==> config.mk <==
export PLATFORM = ihp-sg13g2
export DESIGN_NAME = mac_engine
export DESIGN_NICKNAME = d
export VERILOG_FILES = /design/src/rtl/mac_engine.sv
export SDC_FILE = /design/constraint.sdc
export NUM_CORES = 1
export LEC_CHECK = 0
export ABC_CLOCK_PERIOD_IN_PS = 1480
export BUFFER_PORTS_ARGS = -buffer_cell sg13g2_buf_2
export CAP_MARGIN = 20
export CORE_ASPECT_RATIO = 0.9
export CORE_MARGIN = 22
export CORE_UTILIZATION = 40
export CTS_CLUSTER_SIZE = 7
export DETAILED_ROUTE_END_ITERATION = 7
export PLACE_DENSITY = 0.65
export SYNTH_ARGS = -nofsm -noshare
export SYNTH_HDL_FRONTEND = slang
export SYNTH_SLANG_ARGS = --single-unit
==> constraint.sdc <==
create_clock -name clk_out -period 1.48 [get_ports clk_out]
set_clock_uncertainty 0.05 [all_clocks]
set_input_delay 0.148 -clock clk_out [delete_from_list [all_inputs] [get_ports clk_out]]
set_output_delay 0.148 -clock clk_out [all_outputs]
set_load 0.03 [all_outputs]
==> src/rtl/mac_engine.sv <==
// Multiply-accumulate engine: sums N_TERMS unsigned a*b products into one registered result.
// Optional macro MAC_ENGINE_SAT_EN clamps the accumulator on overflow instead of wrapping.
module mac_engine #(
  parameter int DATA_W  = 4,
  parameter int ACC_W   = 12,
  parameter int N_TERMS = 4
) (
  input  logic                               clk_out,
  input  logic                               rst,
  input  logic                               start,
  input  logic                               in_valid,
  output logic                               in_ready,
  input  logic [DATA_W-1:0]                  a,
  input  logic [DATA_W-1:0]                  b,
  output logic                               out_valid,
  input  logic                               out_ready,
  output logic [ACC_W-1:0]                   out,
  output logic                               ovf,
  output logic                               busy,
  output logic [$clog2(N_TERMS+1)-1:0]       term_cnt,
  output logic [1:0]                         dbg_state
);

  localparam int CNT_W = $clog2(N_TERMS + 1);
  localparam logic [CNT_W-1:0] CNT_MAX = CNT_W'(N_TERMS);

  typedef enum logic [1:0] {
    IDLE  = 2'd0,
    ACCUM = 2'd1,
    DRAIN = 2'd2,
    DONE  = 2'd3
  } state_t;

  // Handshakes: an operand pair transfers on a rising edge where in_valid && in_ready;
  // the result is consumed on a rising edge where out_valid && out_ready.
  state_t                  state_q, state_d;
  logic [CNT_W-1:0]        cnt_q, cnt_d;
  logic [ACC_W-1:0]        prod_q, prod_d;
  logic                    pvld_q, pvld_d;
  logic [ACC_W-1:0]        acc_q, acc_d;
  logic                    ovf_q, ovf_d;
  logic [ACC_W-1:0]        out_q, out_d;

  logic                    accept;
  logic                    xfer;
  logic [2*DATA_W-1:0]     prod_full;
  logic [ACC_W:0]          sum_full;

  assign accept    = (state_q == ACCUM) && (cnt_q < CNT_MAX);
  assign xfer      = in_valid && accept;
  assign prod_full = (2*DATA_W)'(a) * (2*DATA_W)'(b);
  assign sum_full  = {1'b0, acc_q} + {1'b0, prod_q};

  always_ff @(posedge clk_out) begin
    if (rst) begin
      state_q <= IDLE;
      cnt_q   <= '0;
      prod_q  <= '0;
      pvld_q  <= 1'b0;
      acc_q   <= '0;
      ovf_q   <= 1'b0;
      out_q   <= '0;
    end else begin
      state_q <= state_d;
      cnt_q   <= cnt_d;
      prod_q  <= prod_d;
      pvld_q  <= pvld_d;
      acc_q   <= acc_d;
      ovf_q   <= ovf_d;
      out_q   <= out_d;
    end
  end

  always_comb begin
    state_d = state_q;
    cnt_d   = cnt_q;
    prod_d  = prod_q;
    pvld_d  = 1'b0;
    acc_d   = acc_q;
    ovf_d   = ovf_q;
    out_d   = out_q;

    // The product loaded last cycle lands in the accumulator this cycle.
    if (pvld_q) begin
      if (sum_full[ACC_W]) begin
        ovf_d = 1'b1;
`ifdef MAC_ENGINE_SAT_EN
        acc_d = '1;
`else
        acc_d = sum_full[ACC_W-1:0];
`endif
      end else begin
        acc_d = sum_full[ACC_W-1:0];
      end
    end

    unique case (state_q)
      IDLE: begin
        if (start) begin
          acc_d   = '0;
          cnt_d   = '0;
          ovf_d   = 1'b0;
          state_d = ACCUM;
        end
      end
      ACCUM: begin
        if (xfer) begin
          prod_d = ACC_W'(prod_full);
          pvld_d = 1'b1;
          cnt_d  = cnt_q + CNT_W'(1);
          if (cnt_q == CNT_MAX - CNT_W'(1)) state_d = DRAIN;
        end
      end
      // Wait one cycle for the final product to be summed before publishing.
      DRAIN: begin
        if (!pvld_q) begin
          out_d   = acc_q;
          state_d = DONE;
        end
      end
      DONE: begin
        if (out_ready) state_d = IDLE;
      end
      default: state_d = IDLE;
    endcase
  end

  assign in_ready  = !rst && accept;
  assign out_valid = !rst && (state_q == DONE);
  assign busy      = !rst && (state_q != IDLE);
  assign out       = out_q;
  assign ovf       = ovf_q;
  assign term_cnt  = cnt_q;
  assign dbg_state = state_q;

endmodule
==> summary.md, run 1 <==
| Metric | Value |
|---|---|
| Area leader, netlist | dfrbpq_1 |
| Bufs on Longest Clock Path | 2 |
| Register bit total from synthesis | 39 |
| Final Non-Filler Cells | about 460 |
| Max-Cap Viols | 0 |
| HPWL after DPL | around 7000 µm |
| Final worst slack | about 65 ps |
| H-tree depth | 3 |
| Yosys cell types | 30 |
| Final setup fails | 0 |
| Metal4 wire len | roughly 220 µm |
| Worst path arrival time | ~1500 ps |
| Syn avg cell area | between 10 and 15 µm² |
| CP required | around 1500 ps |
| Syn Inst Count | between 300 and 400 |
| Global-route usage over all layers | between 5 and 6% |
| Max-fanout violation count | 0 |
| Fraction of layout cells with a size suffix above 1 | between 10% and 20% |
| Initial antenna violation count | 0 |
| Reg-to-reg endpoint | acc_q[7] |
| Leakage | about 390 nW |
| Hold Path Cell Cnt | 2 |
| Status | completed |
| CTS tree | built |
| Overall die area | approximately 24000 µm² |
| Chip width | approximately 160 µm |
| Yosys top cell area share | around two fifths |
| Pre-antenna DRT Iters | 4 |
| Hold EP | pvld_q |
| Initial drt markers | ~100 |
| Core ar. | 11800 µm² |
| TritonCTS buffer count | 9 |
| Pre-CTS WS | -26.0 ps |
| Sequential cell area | between 1500 and 2000 µm² |
| TNS Setup | 0 ps |
| Worst rel slew slack | approximately nine tenths |
| Wire per inst | approximately 19 µm |
| Crit-path max FO | 3 |
| Row Count | 27 |
| Hold_sp | rst |
| I/O pins | 34 |
| Starting Density | 41.1% |
| Register area share after synthesis | about two fifths |
| Clock transition at path regs | ~40 ps |
| Post-DRT Antenna Nets | 0 |
| Pwr Total | around 2.2 mW |
| Vias per cell | between 5 and 6 |
| Nets | about 480 |
| Multi-input gate area | 2710 µm² |
| Hold buffers post-CTS | 0 |
| Clock sinks | 39 |
| Tcrit/Tclk final | a little over nine tenths |
| Clock latency on the worst-skew pair | 220 ps |
| Buffers on Ports | 33 |
| Largest net degree at the start of global routing | 9 |
| Clk root buf | buf_4 |
| DRT Metal2 WL | 4860 µm |
| CP Launch Type | flip-flop |
| Core Util, Final | about half |
| Vias in the first global route | 2449 |
| Mapped cell area | about 4900 µm² |
| Placed Cells | about 450 |
| Grt total ovfl | 0 |
| Vias | approximately 2500 |
| Area delta synth->final | 19.9% |
| Worst-Margin Slew | ~240 ps |
| R2R cell count | 9 |
| Tmin final | about 1400 ps |
| Fin. Hold Viols | 0 |
| Top FF cell, synth | dfrbpq_1 |
| Hold Path Class | input pin to flip-flop |
| Achievable Freq | slightly above 700 MHz |
| PwrDens | ~370 nW/µm² |
| TAP cells | 0 |
| Worst setup EP type | flip-flop |
| Routed wire length | around 8700 µm |
| Max-slew violations | 0 |
| Fill cells | ~750 |
| DRC | 0 |
| Yosys synthesis warning count | 1 |
| Worst reg2reg path startpoint | prod_q[0] |
| WS Path Type | flip-flop to flip-flop |
| Metal3 wire len | roughly 3600 µm |
| Max VDD drop | 3.95 mV |
| Largest cells by area after synthesis | dfrbpq_1, nand2_1, a21oi_1 |
| ANT cells | 0 |
| Routability cong. | around 0.49 |
| RSZ-0062 raised after global routing | yes |
| Die height | 149 µm |
| First-pass GRT wire length | 14200 µm |
| R2R Setup Slk | 70 ps |
==> cell usage after synthesis, drive strengths merged (3+ instances only) <==
cell type / count
xor2: 11
or3: 4
dfrbpq: 39
or2: 10
a21o: 6
nor2b: 8
a22oi: 6
o21ai: 17
mux2: 6
nor3: 12
a21oi: 38
buf: 19
nor2: 35
a221oi: 6
nand2: 64
and2: 9
inv: 10
nand3b: 10
nand4: 3
nand2b: 10
nand3: 14
xnor2: 9
==> sequential cells by signal, indices dropped and copies added, names as in the netlist <==
register	count
pvld_q	1
acc_q	12
term_cnt	3
out	12
dbg_state	2
ovf	1
prod_q	8
==> per-layer routing <==
| metal | global-route usage [%] | part of all wire (%) | vias to the layer above |
|---|---|---|---|
| Metal5 | 0 | 0 | - |
| Metal4 | 0 | 2.5 | 0 |
| Metal3 | 7.83 | 42 | 44 |
| Metal2 | 13.1 | 56 | 1042 |
| Metal1 | - | - | 1404 |
==> cell type report <==
type / count / area share [%]
multi-input combinational: 280 / 46.6
sequential: 39 / 33.0
timing repair buffer: 86 / 12.2
tie: 39 / 4.86
clock buffer: 9 / 2.25
inverter: 10 / 0.935
clock inverter: 1 / 0.0935
==> per-stage QoR <==
stage | hold WS, ps | area [µm²]
floorplan | 169 | 5130
CTS | 39.3 | 5740
finish | 44.8 | 5820
global placement | 235 | 5590
detailed placement | 240 | 5590
global route | 39.8 | 5820
==> worst max-delay path, cell delays in order, from the launching register on <==
cell and delay, ps:
dfrbpq_1 200, a22oi_1 90, nor2_1 100, a21o_1 140, a221oi_1 40, buf_2 120
or3_1 180, a21oi_2 80, mux2_1 170, mux2_1 130
==> placed cells by master (no fill, tap or decap), drive strengths merged <==
cell type and n:
buf 95, a22oi 6, nand2 64, dfrbpq 39
nand2b 10, a21oi 38, nand4 3, a21o 6
a221oi 6, nor4 2, tiehi 39, or3 4
xnor2 9, nand3b 10, nor3 12, o21ai 17
nand3 14, nor2 35, inv 11, xor2 11
nor2b 8, or2 10, and2 9, mux2 6
==> worst max path at each step <==
stage / startpoint / endpoint
after floorplan: a[2] / prod_q[7]
after global placement: a[1] / prod_q[7]
after detailed placement: a[1] / prod_q[7]
after CTS: prod_q[2] / acc_q[7]
after global routing: acc_q[0] / acc_q[10]
final: prod_q[0] / acc_q[7]
==> timing repair <==
item | in CTS | in global routing
setup endpoints to repair | 1 | 7
resized for setup | 1 | 10
gates cloned | 0 | 0
pin swaps | 1 | 10
setup buffers | 0 | 5
==> cell families (layout without fill, tap and decap cells) <==
| logic type | count (synthesis) | in the layout | share of synthesized area [%] |
|---|---|---|---|
| compound gates | 73 | 73 | 15.1 |
| xor+xnor | 20 | 20 | 5.98 |
| buf+inv | 29 | 106 | 5.50 |
| flops | 39 | 39 | 39.4 |
| mux | 6 | 6 | 2.24 |
| other cells | 1 | 39 | 0.150 |
| simple gates | 181 | 181 | 31.7 |
==> where the power goes <==
part	internal [mW]	switching (mW)
sequential	1.44	0.0116
clock	0.225	0.243
combinational	0.101	0.140
total	1.77	0.394
No activity file was read; power rests on OpenSTA's default activity.
==> run 2, diff against run 1 <==
- ABC_AREA: default -> 1
- PLACE_DENSITY: 0.65 -> 0.66
==> run 2 against run 1 <==
Against the previous run:
- the run now ends with negative setup slack unresolved
- sequential power is 7% higher
- utilization is 3.0 points higher
- fmax is 13% lower
- largest power group unchanged
==> summary.md, run 2 <==
| Metric | Value |
|---|---|
| Tmin final | 1630 ps (+220 ps) |
| First-pass GRT wire length | 13000 µm (-8.2%) |
| R2R cell count | 16 (+7) |
| RSZ-0062 raised after global routing | yes |
| Critical path's most frequent cell | buf_1 |
| Post-DRT Antenna Nets | 0 (unchanged) |
| Vias in the first global route | 2257 (-7.8%) |
| Area after DPL | 4830 µm² (-14%) |
| R2R Setup Slk | -150 ps (-220 ps) |
| TAP cells | 0 (unchanged) |
| Hold EP | pvld_q |
| Syn avg cell area | 13.9 µm² (about the same) |
| Syn Inst Count | 301 (-14%) |
| Final worst slack | -155 ps (-220 ps) |
| Row Count | 25 (-7.4%) |
| H-tree depth | 3 (unchanged) |
| Routability cong. | 0.509 (+4.1%) |
| I/O pins | 34 (unchanged) |
| Tcrit/Tclk final | 110% (+15 points) |
| Bufs on Longest Clock Path | 2 (unchanged) |
| Wire per inst | 18.8 µm (about the same) |
| TritonCTS buffer count | 9 (unchanged) |
| Clock transition at path regs | 40 ps (about the same) |
| Starting Density | 41.2% (+0.087 points) |
| HPWL after DPL | 5920 µm (-15%) |
| Chip width | 152 µm (-5.2%) |
| CP bufs+invs | 12 (+11) |
| Area delta synth->final | 26.8% |
| Failing checks | negative setup slack |
| Initial antenna violation count | 0 (unchanged) |
| Routed wire length | 8110 µm (-7.0%) |
| Global-route usage over all layers | 5.40% (+0.34 points) |
| Area leader, netlist | dfrbpq_1 |
| Nets | 446 (-6.7%) |
| Leading cell type in the layout, fill and taps excluded | buf_1 |
| Worst rel slew slack | 92.0% (+1.8 points) |
| Clock latency on the worst-skew pair | 230 ps (about the same) |
| Crit-path cells | xor2_1 -> nand3_1 -> buf_1 -> buf_1 -> buf_1 -> buf_1 -> buf_1 -> buf_1 -> buf_1 -> buf_1 -> buf_1 -> buf_1 -> buf_1 -> buf_1 -> a21oi_2 -> nor3_2 |
| ANT cells | 0 (unchanged) |
| Clk root buf | buf_4 |
| Worst path top cell family by delay | buffers and inverters |
| Yosys synthesis warning count | 1 (unchanged) |
| TNS Setup | -729 ps (-729 ps) |
| DRC | 0 (unchanged) |
| Largest stage delay, worst path | 190 ps (about the same) |
| Max-Cap Viols | 0 (unchanged) |
| Critical path's slowest cell | dfrbpq_1 |
| Mapped cell area | 4190 µm² (-14%) |
| Hold Path Cell Cnt | 2 (unchanged) |
| Synth top cells by count | nand2_1, inv_1, dfrbpq_1 |
| Max-fanout violation count | 0 (unchanged) |
| CTS tree | built |
| Crit-path max FO | 2 (-1) |
| Worst reg2reg path startpoint | acc_q[1] |
| Grt total ovfl | 0 (unchanged) |
| Register bit total from synthesis | 39 (unchanged) |
| Vias | 2164 (-13%) |
| Max-slew violations | 0 (unchanged) |
| Clock sinks | 39 (unchanged) |
| CP Launch Type | flip-flop |
| Leakage | 317 nW (-18%) |
| Most frequent cells in the layout | buf_1, inv_1, nand2_1 |
| Max VDD drop | 11.1 mV (+180%) |
| CP required | 1540 ps (about the same) |
| Final setup fails | 7 (+7) |
| Fraction of layout cells with a size suffix above 1 | 16.7% (+2.7 points) |
| Buffers on Ports | 33 (unchanged) |
| Register area share after synthesis | 45.6% (+6.3 points) |
| Worst-Margin Slew | 201 ps (-44.3 ps) |
| Cell with the most instances after synthesis | nand2_1 |
| Worst setup EP type | flip-flop |
| Largest cells by area after synthesis | dfrbpq_1, nand2_1, nor2_1 |
| Reg-to-reg endpoint | acc_q[1] |
| Yosys cell types | 28 (-6.7%) |
| Core ar. | 10200 µm² (-14%) |
| Pre-antenna DRT Iters | 4 (unchanged) |
| Yosys top cell area share | 45.6% (+6.3 points) |
| Worst path arrival time | 1700 ps (+220 ps) |
| Initial drt markers | 78 (-25%) |
| Status | finished with violations |
| Largest net degree at the start of global routing | 9 (unchanged) |
| Fin. Hold Viols | 0 (unchanged) |
| WS Path Type | flip-flop to flip-flop |
| Vias per cell | 5.01 (-6.7%) |
| Hold_sp | rst |
| Hold Path Class | input pin to flip-flop |
| Achievable Freq | 612 MHz (-13%) |
| Finished layout cell area | 5310 µm² (-8.8%) |
| Overall die area | 21400 µm² (-9.9%) |
| Top FF cell, synth | dfrbpq_1 |
| PwrDens | 454 nW/µm² (+22%) |
| Die height | 141 µm (-5.0%) |
==> run 2: layer usage <==
layer,vias up,share of wire [%],wire [µm],global-route usage [%]
Metal1,1245,-,-,-
Metal2,885,55,4460,13.5
Metal3,34,42,3390,8.41
Metal4,0,3.2,257,0.394
Metal5,-,0,0,0
==> run 2: area by class of cell <==
| type | instances | area, µm² |
|---|---|---|
| repair buffers | 90 | 719 |
| inverters | 42 | 234 |
| multi-input cells | 212 | 2030 |
| flip-flops and latches | 39 | 1910 |
| clock buffers | 9 | 131 |
| tie cells | 39 | 283 |
| clock inverters | 1 | 5.44 |
| fillers | 635 | 4850 |
==> run 2: logic make-up after synthesis <==
kind of cell,after synthesis,synth area share [%]
and+or+nand+nor,139,27.8
DFF,39,45.6
AOI/OAI and AO/OA,55,13.2
xor gates and xnor gates,18,6.24
buffers and inverters,49,6.98
other,1,0.173
==> run 2: per-stage QoR <==
stage | instances | hold slack, ps | setup slack [ps] | util (%) | power [mW]
floorplan | 339 | 211 | 117 | - | 1.83
global placement | 383 | 230 | -24.1 | 47.6 | 1.94
detailed placement | 383 | 231 | -45.8 | 47.6 | 1.95
CTS | 438 | 25.3 | -48.0 | 52.1 | 2.42
global route | 432 | 33.7 | -249 | 52.3 | 2.52
finish | 432 | 35.5 | -155 | 52.3 | 2.41
==> run 2: where the power goes <==
group	internal, mW	switching (mW)	total (mW)
Sequential	1.52	0.0319	1.55
Combinational	0.151	0.252	0.403
Clock	0.225	0.231	0.456
Total	1.90	0.515	2.41
==> run 2: how the worst max path moves through the flow <==
stage / startpoint / depth (start not counted) / slack (ps) / to
after floorplan: acc_q[1] / 14 / 120 / acc_q[11]
after global placement: acc_q[1] / 13 / -20 / ovf
after detailed placement: acc_q[1] / 13 / -50 / ovf
after CTS: acc_q[1] / 13 / -50 / ovf
after global routing: acc_q[1] / 13 / -250 / ovf
final: acc_q[1] / 16 / -150 / acc_q[1]
==> run 2: timing repair <==
action / CTS / global route
endpoints found under the setup margin: 3 / 10
gates cloned: 0 / 0
setup buffers: 45 / 7
pin swaps: 4 / 10
hold buffers: 0 / 0
gates resized for setup: 1 / 13
==> run 3, diff against run 2 <==
- CORE_MARGIN: 22 -> 18
- CTS_BUF_LIST: default -> sg13g2_buf_8 sg13g2_buf_16
==> run 3 against run 2 <==
Against the previous run:
- the run still ends with negative setup slack unresolved
- die area fell by 11%
- critical path depth decreased by 2
- non-clock buffer count up 1
- worst hold slack better by 41 ps
- final cell count rose by 0.23%
- final area up 2.3%
- sequential cell count did not move
- critical path type unchanged
- critical endpoint is now acc_q[11]
==> summary.md, run 3 (synthesized netlist as in run 2, its figures left out) <==
| Metric | Value |
|---|---|
| Status | finished with violations |
| Failing checks | negative setup slack |
| Leakage | 317 nW (about the same) |
| Achievable Freq | 613 MHz (+0.20%) |
| Core ar. | 10200 µm² (unchanged) |
| Hold_sp | rst |
| Clock latency on the worst-skew pair | 170 ps (-60 ps) |
| Die height | 133 µm (-5.7%) |
| CTS tree | built |
| Reg-to-reg endpoint | acc_q[11] |
| Vias in the first global route | 2371 (+5.1%) |
| Overall die area | 19100 µm² (-11%) |
| Core Util, Final | 53.5% (+1.2 points) |
| Pre-antenna DRT Iters | 4 (unchanged) |
| Vias per cell | 5.21 (+4.1%) |
| Initial drt markers | 67 (-14%) |
| Max-Cap Viols | 0 (unchanged) |
| Largest net degree at the start of global routing | 9 (unchanged) |
| Max-fanout violation count | 0 (unchanged) |
| TAP cells | 0 (unchanged) |
| Worst rel slew slack | 91.8% (-0.20 points) |
| Most frequent cells in the layout | buf_1, nand2_1, inv_1 |
| Hold Path Class | input pin to flip-flop |
| Global-route usage over all layers | 6.05% (+0.65 points) |
| Crit path from | prod_q[1] |
| DRC | 0 (unchanged) |
| Final worst slack | -152 ps (+3.24 ps) |
| ANT cells | 0 (unchanged) |
| Max VDD drop | 5.34 mV (-52%) |
| Vias | 2257 (+4.3%) |
| WS Path Type | flip-flop to flip-flop |
| Fill cells | 597 (-6.0%) |
| Clock sinks | 39 (unchanged) |
| Final Non-Filler Cells | 433 (+0.23%) |
| Worst reg2reg path startpoint | prod_q[1] |
| Hold EP | prod_q[6] |
| Hold Path Cell Cnt | 2 (unchanged) |
| Fraction of layout cells with a size suffix above 1 | 17.3% (+0.65 points) |
| TritonCTS buffer count | 9 (unchanged) |
| Worst-Margin Slew | 206 ps (+5.11 ps) |
| RSZ-0062 raised after global routing | yes |
| Post-DRT Antenna Nets | 0 (unchanged) |
| Initial antenna violation count | 0 (unchanged) |
| I/O pins | 34 (unchanged) |
| R2R cell count | 14 (-2) |
| First-pass GRT wire length | 13200 µm (+1.3%) |
| CP Launch Type | flip-flop |
| Grt total ovfl | 0 (unchanged) |
| Area delta synth->final | 29.8% |
| Max-slew violations | 0 (unchanged) |
| Placed Cells | 384 (+0.26%) |
| DRT Metal2 WL | 4380 µm (-1.7%) |
| Worst path arrival time | 1640 ps (-60 ps) |
| Clock transition at path regs | 30 ps (about the same) |
| Clk root buf | buf_8 |
| Metal4 wire len | 317 µm (+23%) |
| Chip width | 144 µm (-5.3%) |
| Tmin final | 1630 ps (-3.24 ps) |
| Row Count | 25 (unchanged) |
| Starting Density | 41.2% (unchanged) |
| PwrDens | 495 nW/µm² (+8.8%) |
| Tcrit/Tclk final | 110% (-0.22 points) |
| R2R Setup Slk | -150 ps (about the same) |
| Metal3 wire len | 3360 µm (-0.88%) |
| TNS Setup | -799 ps (-69.8 ps) |
| Wire per inst | 18.6 µm (-0.82%) |
| Hold buffers post-CTS | 0 (unchanged) |
| Nets | 447 (+0.22%) |
| Worst setup EP type | flip-flop |
| Fin. Hold Viols | 0 (unchanged) |
| Pre-CTS WS | -67.4 ps (-21.6 ps) |
| Crit-path max FO | 4 (+2) |
| Buffers on Ports | 33 (unchanged) |
| Routability cong. | 0.515 (+1.2%) |
| Routed wire length | 8060 µm (-0.59%) |
| HPWL after DPL | 5820 µm (-1.7%) |
| Pwr Total | 2.69 mW (+11%) |
| H-tree depth | 3 (unchanged) |
| CP required | 1490 ps (-50 ps) |
| Bufs on Longest Clock Path | 2 (unchanged) |
| Final setup fails | 8 (+1) |
| Leading cell type in the layout, fill and taps excluded | buf_1 |
[run 3: through the flow]
step / hold WS [ps] / area [µm²]
global route: 84.5 / 5430
floorplan: 211 / 4460
detailed placement: 229 / 4840
global placement: 229 / 4840
CTS: 74.8 / 5370
finish: 76.8 / 5430
[run 3: how the worst max path moves through the flow]
stage	endpoint	slack (ps)
floorplan	acc_q[11]	120
detailed placement	ovf	-70
finish	acc_q[11]	-150
CTS	ovf	-60
global route	ovf	-290
global placement	ovf	30
[run 3: where the power goes]
group          total [mW]  internal [mW]  switching (mW)
logic               0.406          0.150           0.255
registers            1.56           1.53          0.0329
clock network       0.721          0.448           0.273
total                2.69           2.13           0.561
[run 3: layout make-up]
type                    count  area (µm²)  share of cell area (%)
clock buffers               9         212                    3.91
repair buffers             91         740                    13.6
inverters                  42         238                    4.38
tie cells                  39         283                    5.21
flip-flops and latches     39        1910                    35.2
clock inverters             1        5.44                   0.100
multi-input cells         212        2040                    37.6
[run 3: worst max-delay path: stages, from the launching register on]
cell,delay [ps]
dfrbpq_1,180
xor2_1,140
nand3_1,150
nand2_2,80
nand2_2,60
nand3_1,60
nand3_1,120
nand3_1,80
nand3_1,100
nand2b_2,50
nand3_1,110
nor2b_2,110
nand3_1,140
nand2_1,60
nor2_1,40
[run 3: metal layers]
layer   part of all wire (%)  GRT usage [%]  vias up
Metal5                     0              0        -
Metal3                    42           9.79       51
Metal1                     -              -     1252
Metal4                   3.9          0.477        0
Metal2                    54           14.4      954
[run 3: what timing repair did]
item,CTS,global route
endpoints found under the setup margin,3,10
hold endpoints to repair,0,0
setup buffers,43,8
pin swaps,4,12
gates resized for setup,1,18
